Note: the PDK is modified. The flow below ran on IHP SG13G2 with a modified .lib file, in which the cells' delays, pin capacitances and power were randomly rescaled. The results are therefore not those of the original IHP SG13G2. The other PDK files (.lef, .gds, wire RC) are unchanged.

## config.mk

```make
export PLATFORM = ihp-sg13g2
export DESIGN_NAME = stage_mem2
export DESIGN_NICKNAME = d
export VERILOG_FILES = /design/src/rtl/riscv_pkg.sv /design/src/rtl/load_formatter.sv /design/src/rtl/stage_mem2.sv
export SDC_FILE = /design/constraint.sdc
export NUM_CORES = 1
export LEC_CHECK = 0
export ABC_AREA = 1
export BUFFER_PORTS_ARGS = -buffer_cell sg13g2_buf_2
export CAP_MARGIN = 20
export CORE_UTILIZATION = 25
export CTS_CLUSTER_DIAMETER = 120
export DETAILED_ROUTE_END_ITERATION = 7
export LIB_FILES = /design/modified/sg13g2_stdcell_typ_1p20V_25C.lib
export PLACE_DENSITY = 0.47
export SYNTH_ARGS = -nofsm -noshare
export SYNTH_HDL_FRONTEND = slang
export SYNTH_SLANG_ARGS = --single-unit
export TNS_END_PERCENT = 20
```

## constraint.sdc

```tcl
create_clock -name clk_i -period 0.83 [get_ports clk_i]
set_input_delay 0.083 -clock clk_i [delete_from_list [all_inputs] [get_ports clk_i]]
set_output_delay 0.083 -clock clk_i [all_outputs]
set_load 0.005 [all_outputs]
```

## src/rtl/riscv_pkg.sv

```systemverilog
// Shared RISC-V pipeline types.
//   mem_oper_t : memory operation carried down the pipe with each instruction
//   exc_t      : trap cause carried down the pipe (NO_TRAP when clean)
//   is_load()  : true for the five load operations
package riscv_pkg;

  typedef enum logic [3:0] {
    MEM_NOP = 4'd0,
    LB      = 4'd1,
    LBU     = 4'd2,
    LH      = 4'd3,
    LHU     = 4'd4,
    LW      = 4'd5,
    SB      = 4'd6,
    SH      = 4'd7,
    SW      = 4'd8
  } mem_oper_t;

  typedef enum logic [3:0] {
    NO_TRAP               = 4'd0,
    INSTR_ADDR_MISALIGNED = 4'd1,
    ILLEGAL_INSTR         = 4'd2,
    BREAKPOINT            = 4'd3,
    LOAD_ADDR_MISALIGNED  = 4'd4,
    STORE_ADDR_MISALIGNED = 4'd5,
    ECALL                 = 4'd6
  } exc_t;

  function automatic logic is_load(input mem_oper_t oper);
    return (oper == LB) || (oper == LBU) || (oper == LH) ||
           (oper == LHU) || (oper == LW);
  endfunction

endpackage

```

## src/rtl/load_formatter.sv

```systemverilog
// Combinational load data alignment and extension.
//   oper : memory operation (non-load operations pass word through)
//   addr : low two bits of the effective address (byte lane)
//   word : raw 32-bit word returned by the LSU
//   data : aligned, sign- or zero-extended load result
module load_formatter
  import riscv_pkg::*;
(
  input  mem_oper_t   oper,
  input  logic [1:0]  addr,
  input  logic [31:0] word,
  output logic [31:0] data
);

  logic [7:0]  byte_v;
  logic [15:0] half_v;

  always_comb begin
    byte_v = word[7:0];
    case (addr)
      2'd0: byte_v = word[7:0];
      2'd1: byte_v = word[15:8];
      2'd2: byte_v = word[23:16];
      2'd3: byte_v = word[31:24];
      default: byte_v = word[7:0];
    endcase
  end

  // Halfword lane is chosen by addr[1] only; addr[0] set is a misalignment
  // trapped elsewhere, so the data here is don't-care in that case.
  assign half_v = addr[1] ? word[31:16] : word[15:0];

  always_comb begin
    data = word;
    case (oper)
      LB:      data = {{24{byte_v[7]}}, byte_v};
      LBU:     data = {24'd0, byte_v};
      LH:      data = {{16{half_v[15]}}, half_v};
      LHU:     data = {16'd0, half_v};
      default: data = word;
    endcase
  end

endmodule

```

## src/rtl/stage_mem2.sv

```systemverilog
// MEM2 pipeline stage: formats load data, detects misaligned accesses,
// provides the forwarding path and holds the MEM2/WB pipeline registers.
//   clk_i, rstn_i        : clock, synchronous active-low reset
//   lsu_rdata_i          : LSU read word, valid one cycle after MEM1 request
//   instr_valid_i ..     : MEM1/MEM2 instruction fields
//   stall_i / flush_i    : hold / kill the MEM2/WB registers (flush wins)
//   *_o (WB group)       : registered MEM2/WB outputs
//   fwd_valid_o/rd/data  : combinational forwarding of the current result
//
// Pipeline semantics: there is no valid/ready handshake here; an
// instruction advances into the WB registers on every edge where stall_i
// is low, and flush_i turns the WB slot into a bubble regardless of stall.
module stage_mem2
  import riscv_pkg::*;
(
  input  logic        clk_i,
  input  logic        rstn_i,
  input  logic [31:0] lsu_rdata_i,
  input  logic        instr_valid_i,
  input  logic        is_csr_i,
  input  logic        csr_we_i,
  input  logic [11:0] csr_waddr_i,
  input  logic [31:0] csr_wdata_i,
  input  logic        write_rd_i,
  input  logic [4:0]  rd_addr_i,
  input  logic [31:0] alu_result_i,
  input  mem_oper_t   mem_oper_i,
  input  exc_t        trap_i,
  input  logic        stall_i,
  input  logic        flush_i,
  output logic        instr_valid_o,
  output logic        is_csr_o,
  output logic        csr_we_o,
  output logic [11:0] csr_waddr_o,
  output logic [31:0] csr_wdata_o,
  output logic        write_rd_o,
  output logic [4:0]  rd_addr_o,
  output logic [31:0] wb_data_o,
  output exc_t        trap_o,
  output logic        fwd_valid_o,
  output logic [4:0]  fwd_rd_o,
  output logic [31:0] fwd_data_o
);

  logic        hold_valid_q;
  logic [31:0] hold_word_q;
  logic        load_op;
  logic [31:0] fmt_word;
  logic [31:0] load_data;
  logic [31:0] result;
  exc_t        trap_eff;
  logic        trap_any;

  assign load_op = is_load(mem_oper_i);

  // The LSU word is only present for one cycle; once captured during a
  // stall, the held copy feeds the formatter until the stage advances.
  assign fmt_word = hold_valid_q ? hold_word_q : lsu_rdata_i;

  load_formatter u_load_formatter (
    .oper (mem_oper_i),
    .addr (alu_result_i[1:0]),
    .word (fmt_word),
    .data (load_data)
  );

  assign result = load_op ? load_data : alu_result_i;

  // An incoming trap keeps priority; misalignment only raised on clean
  // instructions. Bubbles never raise a trap.
  always_comb begin
    trap_eff = trap_i;
    if (instr_valid_i && (trap_i == NO_TRAP)) begin
      case (mem_oper_i)
        LH, LHU: if (alu_result_i[0])           trap_eff = LOAD_ADDR_MISALIGNED;
        LW:      if (alu_result_i[1:0] != 2'd0) trap_eff = LOAD_ADDR_MISALIGNED;
        SH:      if (alu_result_i[0])           trap_eff = STORE_ADDR_MISALIGNED;
        SW:      if (alu_result_i[1:0] != 2'd0) trap_eff = STORE_ADDR_MISALIGNED;
        default: trap_eff = trap_i;
      endcase
    end
  end

  assign trap_any = (trap_eff != NO_TRAP);

  assign fwd_valid_o = instr_valid_i & write_rd_i & ~trap_any & (rd_addr_i != 5'd0);
  assign fwd_rd_o    = rd_addr_i;
  assign fwd_data_o  = result;

  // Load-data hold register. Reset and flush discard it; the first
  // unstalled edge consumes it (the WB registers load from held data on
  // that same edge) and clears it.
  always_ff @(posedge clk_i) begin
    if (!rstn_i) begin
      hold_valid_q <= 1'b0;
    end else if (flush_i) begin
      hold_valid_q <= 1'b0;
    end else if (!stall_i) begin
      hold_valid_q <= 1'b0;
    end else if (instr_valid_i && load_op && !hold_valid_q) begin
      hold_valid_q <= 1'b1;
    end
  end

  always_ff @(posedge clk_i) begin
    if (rstn_i && !flush_i && stall_i && instr_valid_i && load_op && !hold_valid_q) begin
      hold_word_q <= lsu_rdata_i;
    end
  end

  // Control half of the MEM2/WB register: reset and flush give a bubble.
  always_ff @(posedge clk_i) begin
    if (!rstn_i || flush_i) begin
      instr_valid_o <= 1'b0;
      is_csr_o      <= 1'b0;
      csr_we_o      <= 1'b0;
      write_rd_o    <= 1'b0;
      trap_o        <= NO_TRAP;
    end else if (!stall_i) begin
      instr_valid_o <= instr_valid_i;
      is_csr_o      <= is_csr_i;
      csr_we_o      <= csr_we_i & ~trap_any;
      write_rd_o    <= write_rd_i & ~trap_any;
      trap_o        <= trap_eff;
    end
  end

  // Data half: no reset needed, qualified by the control bits above.
  always_ff @(posedge clk_i) begin
    if (!flush_i && !stall_i) begin
      csr_waddr_o <= csr_waddr_i;
      csr_wdata_o <= csr_wdata_i;
      rd_addr_o   <= rd_addr_i;
      wb_data_o   <= result;
    end
  end

endmodule

```

## ihp-sg13g2_excerpts/config.mk

```make
# From ihp-sg13g2/config.mk (excerpt)
# A value set with ?= is a default, which the design's own settings replace.
export DONT_USE_CELLS += \
sg13g2_lgcp_1 \
sg13g2_sighold \
sg13g2_slgcp_1 \
sg13g2_dfrbp_2
export MIN_ROUTING_LAYER    ?= Metal2
export MAX_ROUTING_LAYER    ?= Metal5
```

## ihp-sg13g2_excerpts/tech.lef

```lef
# From ihp-sg13g2/lef/sg13g2_tech.lef (excerpt)
LAYER Metal2
  TYPE ROUTING ;
  DIRECTION VERTICAL ;
  PITCH 0.48 ;
  WIDTH 0.20 ;
END Metal2
LAYER Metal3
  TYPE ROUTING ;
  DIRECTION HORIZONTAL ;
  PITCH 0.42 ;
  WIDTH 0.20 ;
END Metal3
LAYER Metal4
  TYPE ROUTING ;
  DIRECTION VERTICAL ;
  PITCH 0.48 ;
  WIDTH 0.20 ;
END Metal4
LAYER Metal5
  TYPE ROUTING ;
  DIRECTION HORIZONTAL ;
  PITCH 0.42 ;
  WIDTH 0.20 ;
END Metal5
# From ihp-sg13g2/lef/sg13g2_stdcell.lef (excerpt)
SITE CoreSite
  CLASS CORE ;
  SIZE 0.48 BY 3.78 ;
END CoreSite
```

## ihp-sg13g2_excerpts/setRC.tcl

```tcl
# From ihp-sg13g2/setRC.tcl (excerpt)
# kohm/um and pF/um, for estimates until the routed wires are extracted.
set_layer_rc -layer Metal2 -resistance 2.53519E-03 -capacitance 1.69121E-04
set_layer_rc -layer Metal3 -resistance 1.54329E-03 -capacitance 1.82832E-04
set_layer_rc -layer Metal4 -resistance 6.31424E-04 -capacitance 1.66454E-04
set_layer_rc -layer Metal5 -resistance 6.84051E-04 -capacitance 8.57431E-05
set_wire_rc -signal -resistance 2.07259E-03 -capacitance 1.73072E-04
set_wire_rc -clock -resistance 2.48603E-03 -capacitance 1.44812E-04
```

## ihp-sg13g2_excerpts/modified/cells.lib

```liberty
/* modified .lib: these are not the original PDK's values */
/* Excerpt of the modified library that the flow read. It holds, for a selection of cell families,
   the type with the most total area after synthesis. It also covers part of the worst setup path
   after synthesis. Some of that path's arcs have their delay table, with only the index points near
   the path's slews and loads. The other tables are samples, cut to their first index points.
   Everything else is left out. */
/* /design/modified/sg13g2_stdcell_typ_1p20V_25C.lib (modified) */
library (sg13g2_stdcell_typ_1p20V_25C) {
  delay_model : table_lookup;
  capacitive_load_unit (1,pf);
  leakage_power_unit : "1pW";
  time_unit : "1ns";
  voltage_unit : "1V";
  nom_voltage : 1.2;
  power_lut_template (POWER_7x7ds1) {
    variable_1 : input_transition_time;
    variable_2 : total_output_net_capacitance;
  }
  lu_table_template (TIMING_DELAY_7x7ds1) {
    variable_1 : input_net_transition;
    variable_2 : total_output_net_capacitance;
  }
  power_lut_template (passive_POWER_7x1ds1) {
    variable_1 : input_transition_time;
  }
  cell (sg13g2_a21oi_1) {
    area : 9.072;
    cell_leakage_power : 106.464;
    pin (Y) {
      direction : "output";
      function : "!((A1*A2)+B1)";
      timing () {
        related_pin : "A1";
        timing_sense : negative_unate;
        timing_type : combinational;
        cell_rise (TIMING_DELAY_7x7ds1) {
          index_1 ("0.0186, 0.0966");
          index_2 ("0.001, 0.0234");
          values ( \
            "0.0478484, 0.182277", \
            "0.0741008, 0.215385" \
          );
        }
      }
    }
    pin (A1) {
      direction : "input";
      capacitance : 0.00259197;
      rise_capacitance : 0.00256789;
      fall_capacitance : 0.00261605;
    }
    pin (A2) {
      direction : "input";
      capacitance : 0.00262256;
      rise_capacitance : 0.00266241;
      fall_capacitance : 0.00258272;
    }
    pin (B1) {
      direction : "input";
      capacitance : 0.00247533;
      rise_capacitance : 0.00253597;
      fall_capacitance : 0.0024147;
    }
  }
  cell (sg13g2_and2_1) {
    area : 9.072;
    cell_leakage_power : 112.84;
    pin (X) {
      direction : "output";
      function : "(A*B)";
      timing () {
        related_pin : "A";
        timing_sense : positive_unate;
        timing_type : combinational;
        cell_rise (TIMING_DELAY_7x7ds1) {
          index_1 ("0.0186, 0.0966");
          index_2 ("0.001, 0.0234, 0.039");
          values ( \
            "0.0662975, 0.135082, 0.178785", \
            "0.0984872, 0.168245, 0.211872" \
          );
        }
      }
    }
    pin (A) {
      direction : "input";
      capacitance : 0.00205947;
      rise_capacitance : 0.00206094;
      fall_capacitance : 0.002058;
    }
    pin (B) {
      direction : "input";
      capacitance : 0.00205426;
      rise_capacitance : 0.0020975;
      fall_capacitance : 0.00201102;
    }
  }
  cell (sg13g2_buf_8) {
    area : 23.5872;
    cell_leakage_power : 387.906;
    pin (X) {
      direction : "output";
      function : "A";
      timing () {
        related_pin : "A";
        timing_sense : positive_unate;
        timing_type : combinational;
        cell_fall (TIMING_DELAY_7x7ds1) {
          index_1 ("0.0186, 0.0966, 0.174");
          index_2 ("0.001, 0.1872");
          values ( \
            "0.0655624, 0.133727", \
            "0.104206, 0.173629", \
            "0.129934, 0.201608" \
          );
        }
      }
    }
    pin (A) {
      direction : "input";
      capacitance : 0.00916538;
      rise_capacitance : 0.00931847;
      fall_capacitance : 0.00901231;
    }
  }
  cell (sg13g2_dfrbpq_1) {
    area : 48.9888;
    cell_leakage_power : 536.042;
    pin (Q) {
      direction : "output";
      function : "IQ";
      timing () {
        related_pin : "CLK";
        timing_sense : non_unate;
        timing_type : rising_edge;
        cell_fall (TIMING_DELAY_7x7ds1) {
          index_1 ("0.0186, 0.0966");
          index_2 ("0.001, 0.0234");
          values ( \
            "0.128057, 0.173568", \
            "0.159272, 0.204888" \
          );
        }
      }
    }
    pin (CLK) {
      direction : "input";
      capacitance : 0.00268659;
      rise_capacitance : 0.00288027;
      fall_capacitance : 0.00246063;
      internal_power () {
        rise_power (passive_POWER_7x1ds1) {
          index_1 ("0.0186, 0.0966");
          values ( \
            "0.00817463, 0.00788877" \
          );
        }
      }
    }
    pin (D) {
      direction : "input";
      capacitance : 0.00137703;
      rise_capacitance : 0.00136724;
      fall_capacitance : 0.00138683;
    }
    pin (RESET_B) {
      direction : "input";
      capacitance : 0.00493406;
      rise_capacitance : 0.00494369;
      fall_capacitance : 0.00492603;
    }
    ff (IQ,IQN) {
      clear : "RESET_B'";
      clocked_on : "CLK";
      next_state : "D";
    }
  }
  cell (sg13g2_inv_1) {
    area : 5.4432;
    cell_leakage_power : 39.692;
    pin (Y) {
      direction : "output";
      function : "!(A)";
    }
    pin (A) {
      direction : "input";
      capacitance : 0.00312552;
      rise_capacitance : 0.00318193;
      fall_capacitance : 0.00306912;
    }
  }
  cell (sg13g2_inv_2) {
    area : 7.2576;
    pin (Y) {
      direction : "output";
      function : "!(A)";
      timing () {
        related_pin : "A";
        timing_sense : negative_unate;
        timing_type : combinational;
        cell_rise (TIMING_DELAY_7x7ds1) {
          index_1 ("0.0186, 0.0966");
          index_2 ("0.001, 0.0468");
          values ( \
            "0.0159148, 0.0750289", \
            "0.0299605, 0.112777" \
          );
        }
      }
    }
    pin (A) {
      direction : "input";
      capacitance : 0.00618562;
      rise_capacitance : 0.00629628;
      fall_capacitance : 0.00607495;
    }
  }
  cell (sg13g2_mux2_1) {
    area : 18.144;
    cell_leakage_power : 152.73;
    pin (X) {
      direction : "output";
      function : "(!S*A0)+(S*A1)";
      timing () {
        related_pin : "A0";
        timing_sense : positive_unate;
        timing_type : combinational;
        cell_rise (TIMING_DELAY_7x7ds1) {
          index_1 ("0.0186, 0.0966");
          index_2 ("0.001, 0.0234");
          values ( \
            "0.0668757, 0.126655", \
            "0.0969375, 0.156998" \
          );
        }
      }
      internal_power () {
        related_pin : "S";
        rise_power (POWER_7x7ds1) {
          index_1 ("0.0186, 0.0966, 0.174");
          index_2 ("0.001, 0.0234, 0.039");
          values ( \
            "0.00481069, 0.00501241, 0.00502698", \
            "0.00476228, 0.00495377, 0.00498472", \
            "0.00474574, 0.00489971, 0.00493235" \
          );
        }
      }
    }
    pin (A0) {
      direction : "input";
      capacitance : 0.00241908;
      rise_capacitance : 0.00245602;
      fall_capacitance : 0.00238213;
    }
    pin (A1) {
      direction : "input";
      capacitance : 0.00250961;
      rise_capacitance : 0.0025464;
      fall_capacitance : 0.00247282;
    }
    pin (S) {
      direction : "input";
      capacitance : 0.00439377;
      rise_capacitance : 0.00443403;
      fall_capacitance : 0.00435351;
    }
  }
  cell (sg13g2_nand2_1) {
    area : 7.2576;
    cell_leakage_power : 40.6228;
    pin (Y) {
      direction : "output";
      function : "!(A*B)";
      internal_power () {
        related_pin : "B";
        rise_power (POWER_7x7ds1) {
          index_1 ("0.0186, 0.0966");
          index_2 ("0.001, 0.0234");
          values ( \
            "0.000939893, 0.00101098", \
            "0.000866389, 0.000945391" \
          );
        }
      }
    }
    pin (A) {
      direction : "input";
      capacitance : 0.0034054;
      rise_capacitance : 0.00345462;
      fall_capacitance : 0.00335618;
    }
    pin (B) {
      direction : "input";
      capacitance : 0.00351418;
      rise_capacitance : 0.00365332;
      fall_capacitance : 0.00337504;
    }
  }
  cell (sg13g2_nand3_1) {
    area : 9.072;
    pin (Y) {
      direction : "output";
      function : "!(A*B*C)";
      timing () {
        related_pin : "B";
        timing_sense : negative_unate;
        timing_type : combinational;
        cell_fall (TIMING_DELAY_7x7ds1) {
          index_1 ("0.0186, 0.0966, 0.174");
          index_2 ("0.001, 0.0234, 0.039");
          values ( \
            "0.0367872, 0.130164, 0.194334", \
            "0.0547176, 0.153915, 0.218409", \
            "0.0665415, 0.175682, 0.241302" \
          );
        }
      }
    }
    pin (A) {
      direction : "input";
      capacitance : 0.00339813;
      rise_capacitance : 0.00344057;
      fall_capacitance : 0.00335568;
    }
    pin (B) {
      direction : "input";
      capacitance : 0.0035512;
      rise_capacitance : 0.00367559;
      fall_capacitance : 0.0034268;
    }
    pin (C) {
      direction : "input";
      capacitance : 0.00351542;
      rise_capacitance : 0.00365829;
      fall_capacitance : 0.00337255;
    }
  }
  cell (sg13g2_nor2_1) {
    area : 7.2576;
    cell_leakage_power : 44.7787;
    pin (Y) {
      direction : "output";
      function : "!(A+B)";
      timing () {
        related_pin : "A";
        timing_sense : negative_unate;
        timing_type : combinational;
        cell_rise (TIMING_DELAY_7x7ds1) {
          index_1 ("0.0186, 0.0966");
          index_2 ("0.001, 0.0234, 0.039");
          values ( \
            "0.0360752, 0.148709, 0.225919", \
            "0.0564251, 0.175474, 0.252944" \
          );
        }
      }
    }
    pin (A) {
      direction : "input";
      capacitance : 0.00273661;
      rise_capacitance : 0.00271096;
      fall_capacitance : 0.00276226;
    }
    pin (B) {
      direction : "input";
      capacitance : 0.00262715;
      rise_capacitance : 0.00269349;
      fall_capacitance : 0.00256081;
    }
  }
  cell (sg13g2_o21ai_1) {
    area : 9.072;
    cell_leakage_power : 106.378;
    pin (Y) {
      direction : "output";
      function : "!((A1+A2)*B1)";
      timing () {
        related_pin : "A2";
        timing_sense : negative_unate;
        timing_type : combinational;
        cell_rise (TIMING_DELAY_7x7ds1) {
          index_1 ("0.0186, 0.0966");
          index_2 ("0.001, 0.0234");
          values ( \
            "0.0608232, 0.225019", \
            "0.0914133, 0.262072" \
          );
        }
      }
    }
    pin (A1) {
      direction : "input";
      capacitance : 0.00259609;
      rise_capacitance : 0.00266742;
      fall_capacitance : 0.00252477;
    }
    pin (A2) {
      direction : "input";
      capacitance : 0.00257226;
      rise_capacitance : 0.00271621;
      fall_capacitance : 0.00242832;
    }
    pin (B1) {
      direction : "input";
      capacitance : 0.00247142;
      rise_capacitance : 0.00254071;
      fall_capacitance : 0.00240212;
    }
  }
  cell (sg13g2_tiehi) {
    area : 7.2576;
    cell_leakage_power : 36.5816;
    pin (L_HI) {
      direction : "output";
      function : "1";
    }
  }
}
```

Results with the modified .lib:
The excerpt's cells in the synthesized netlist.
Cells by type: dfrbpq_1 (number 122, total area 5976.6 um^2); nand2_1 (number 341, total area 2474.8 um^2); nand3_1 (number 103, total area 934.4 um^2); mux2_1 (number 49, total area 889.1 um^2); inv_1 (number 107, total area 582.4 um^2); o21ai_1 (number 39, total area 353.8 um^2); buf_8 (number 12, total area 283.0 um^2); and2_1 (number 12, total area 108.9 um^2); nor2_1 (number 12, total area 87.1 um^2); inv_2 (number 4, total area 29.0 um^2); a21oi_1 (number 3, total area 27.2 um^2); tiehi (number 1, total area 7.3 um^2); types not in the excerpt (12) (number 93, total area 883.6 um^2); all cells (number 898, total area 12637.3 um^2).

Cell delays on the worst setup path before layout. Ideal clock, no wire load.

Kind: reg-to-reg. Launch clock arrival: 0.0000 ns.

Arcs: dfrbpq_1 (arc CLK -> Q, edges rise -> fall, input slew 0.0000 ns, load 0.0090 pF, arc delay 0.1369 ns); buf_8 (arc A -> X, edges fall -> fall, input slew 0.0311 ns, load 0.0257 pF, arc delay 0.0808 ns); inv_2 (arc A -> Y, edges fall -> rise, input slew 0.0266 ns, load 0.0260 pF, arc delay 0.0509 ns); buf_8 (arc A -> X, edges rise -> rise, input slew 0.0537 ns, load 0.0352 pF, arc delay 0.0898 ns); buf_4 (arc A -> X, edges rise -> rise, input slew 0.0337 ns, load 0.0348 pF, arc delay 0.1108 ns); nand3_1 (arc B -> Y, edges rise -> fall, input slew 0.0537 ns, load 0.0090 pF, arc delay 0.0792 ns); buf_8 (arc A -> X, edges fall -> fall, input slew 0.0691 ns, load 0.0571 pF, arc delay 0.1113 ns); buf_8 (arc A -> X, edges fall -> fall, input slew 0.0396 ns, load 0.0317 pF, arc delay 0.0873 ns); o21ai_1 (arc A2 -> Y, edges fall -> rise, input slew 0.0292 ns, load 0.0014 pF, arc delay 0.0677 ns).

Arrival: 0.8148 ns. Required time: 0.7246 ns. Setup slack: -0.0901 ns.

Results with the modified .lib:
==> run summary <==
Via count -> 7,521
WL final -> 38,100 µm
Top cell type's share of synthesized area -> 47.3%
RSZ-0062 raised after global routing -> true
Synthesized flop and latch total -> 122
Clock skew -> 0.0143 ns
Cell depth of the worst flop-to-flop path -> 17
Slew headroom -> 90.0%
Post-Place Cells -> 1,401
TNS Setup -> -27.37 ns
Final instance area -> 21,100 µm²
Post-DR vias/cell -> 4.73
Root Driver -> buf_8
# nets final -> 1,714
DRT antenna net count -> 0
Cell Area, Synth -> 12,600 µm²
Synth Flop Type -> dfrbpq_1
Max-fanout violation count -> 1
Status -> complete, but fails checks
CTS Sinks -> 122
Initial DRC count -> 276
Fill count -> 3,213
Vias in the first global route -> 8,083
R2r startpoint -> hold_valid_q
Max-Cap Viols -> 0
WL/cell -> 24.0 µm
Total CTS buffers -> 49
Syn_area_per_cell -> 14.1 µm²
Post-DP Area -> 17,200 µm²
Die width -> 260 µm
# port buffers -> 255
Clock period minus worst slack -> 1.47 ns
CTS tree -> built
Placement Setup Slack -> -0.457 ns
Num ports -> 256
Multi-input logic area -> 5550 µm²
Initial antenna violation count -> 0
N_diodes -> 0
CP required -> 0.75 ns
Share of layout cells above drive strength 1 -> 28.9%
Worst Setup Start Kind -> flip-flop
Global-route wire length before repair -> 56,500 µm
Leakage -> 1240 nW
Worst Hold Class -> in -> reg
GR Util All Layers -> 7.37%
Clock latency on the worst-skew pair -> 0.40 ns
P&R area growth vs syn -> 67.1%
Row Count -> 59
Actual slew at the worst max-slew pin -> 0.250 ns
CTS clk-pin slew, worst paths -> 0.03 ns
GR Overflow Total -> 0
Total chip power -> 15.2 mW
Synth top cells by count -> nand2_1 (341), dfrbpq_1 (122), inv_1 (107)
Count of final hold-check violations -> 19
Achievable clock frequency -> 679 MHz
Register area share after synthesis -> 47.3%
Yosys top cell by area -> dfrbpq_1
Crit. End Element -> output pin
Synth warn -> 1
CTS max path bufs -> 3
Final WS setup -> -0.644 ns
Worst Path Max Fanout -> 5
Setup-violating endpoint count in the final report -> 94
Storage cell area -> 5980 µm²
Worst R2R Setup Slack -> -0.63 ns
Slew Viols, Final -> 0
Top layer in use -> Metal5
Tap Cells -> 0
Violations in the final reports -> hold timing, fanout limit, setup timing
Top-count cell post-synth -> nand2_1
Synth area leaders -> dfrbpq_1 (47%), nand2_1 (20%), nand3_1 (7.4%)
Distinct cell type count after synthesis -> 24
WL Metal4 -> 457 µm
Post-DP HPWL -> 29,800 µm
First drt pass iteration count -> 4
Die area -> 67,500 µm²
CORE AREA -> 50,000 µm²
CP startpoint -> hold_valid_q
Metal3 Wirelength -> 17,200 µm
Drt drc -> 0
Pwr dens -> 719 nW/µm²
Final GP Congestion -> 0.546
Period utilization -> 178%
Total number of H-tree levels -> 5
Post-CTS Hold Fix Bufs -> 103
Largest net degree at the start of global routing -> 17
WP data arrival -> 1.39 ns
Post-Syn Instances -> 898
IR drop worst, VDD -> 19.5 mV
Die height -> 260 µm
Starting Density -> 25.3%
Min Hold Slack -> -0.111 ns
Final core utilization -> 42.2%
Reg2reg end -> wb_data_o[16]
CP endpoint -> fwd_data_o[17]
Critical path class -> reg -> out
Final cell count without fillers -> 1,589
Wire length on Metal2 -> 20,500 µm
==> metal layers <==
| layer | global-route usage [%] | vias up |
|---|---|---|
| Metal1 | - | 4138 |
| Metal2 | 17.9 | 3315 |
| Metal3 | 12.1 | 66 |
| Metal4 | 0 | 2 |
| Metal5 | 0 | - |
==> flip-flops by register name (all words and copies together) (netlist names) <==
signal and flops:
csr_waddr_o 12, csr_wdata_o 32, csr_we_o 1, hold_valid_q 1, hold_word_q 32, instr_valid_o 1, is_csr_o 1, rd_addr_o 5
trap_o 4, wb_data_o 32, write_rd_o 1
==> power breakdown <==
part,switching (mW),total [mW],internal [mW]
logic,1.38,2.32,0.942
registers,0.308,7.04,6.73
clock network,2.49,5.82,3.34
==> worst min path at each step <==
| stage | depth (start not counted) | endpoint | startpoint |
|---|---|---|---|
| after floorplan | 2 | csr_we_o | csr_we_i |
| after global placement | 2 | wb_data_o[9] | wb_data_o[9] |
| after detailed placement | 2 | wb_data_o[30] | wb_data_o[30] |
| after CTS | 4 | wb_data_o[31] | alu_result_i[31] |
| after global routing | 4 | wb_data_o[31] | alu_result_i[31] |
| final | 4 | wb_data_o[31] | alu_result_i[31] |
==> cells in the final DEF (no fill, tap or decap), drive strengths merged <==
cell,count
a21o,1
a21oi,3
and2,12
buf,521
dfrbpq,122
dlygate4sd3,101
inv,112
mux2,49
nand2,343
nand2b,35
nand3,103
nand3b,4
nand4,1
nor2,18
nor2b,2
nor3,1
o21ai,39
tiehi,122
==> cells by family after synthesis <==
group | after synthesis | share of synthesized area, %
flops | 122 | 47.3
simple gates | 519 | 32.4
buf+inv | 164 | 10.1
mux | 49 | 7.04
compound gates | 43 | 3.12
other cells | 1 | 0.0574
==> what timing repair did <==
action,4_1_cts,5_1_grt
endpoints found under the hold margin,118,19
pin swaps,34,20
resized for setup,55,32
setup buffers,36,5
gates cloned,0,0
endpoints found under the setup margin,97,99
==> critical path, cell delays in order (launching register included) <==
cell and delay, ns:
dfrbpq_2 0.20, buf_8 0.10, nand2_2 0.03, nand3_1 0.03, buf_1 0.09, nand4_1 0.13
buf_8 0.14, buf_8 0.08, nand3_1 0.06, nand2_1 0.04, inv_1 0.03, buf_2 0.07
==> area by class of cell <==
cell class / instances / share of cell area (%)
Timing Repair Buffer: 567 / 30.8
Sequential cell: 122 / 28.3
Inverter: 112 / 3.09
Tie cell: 122 / 4.19
Multi-Input combinational cell: 611 / 26.3
Clock buffer: 55 / 7.38
Note: power is estimated with default switching activity, not from simulation.
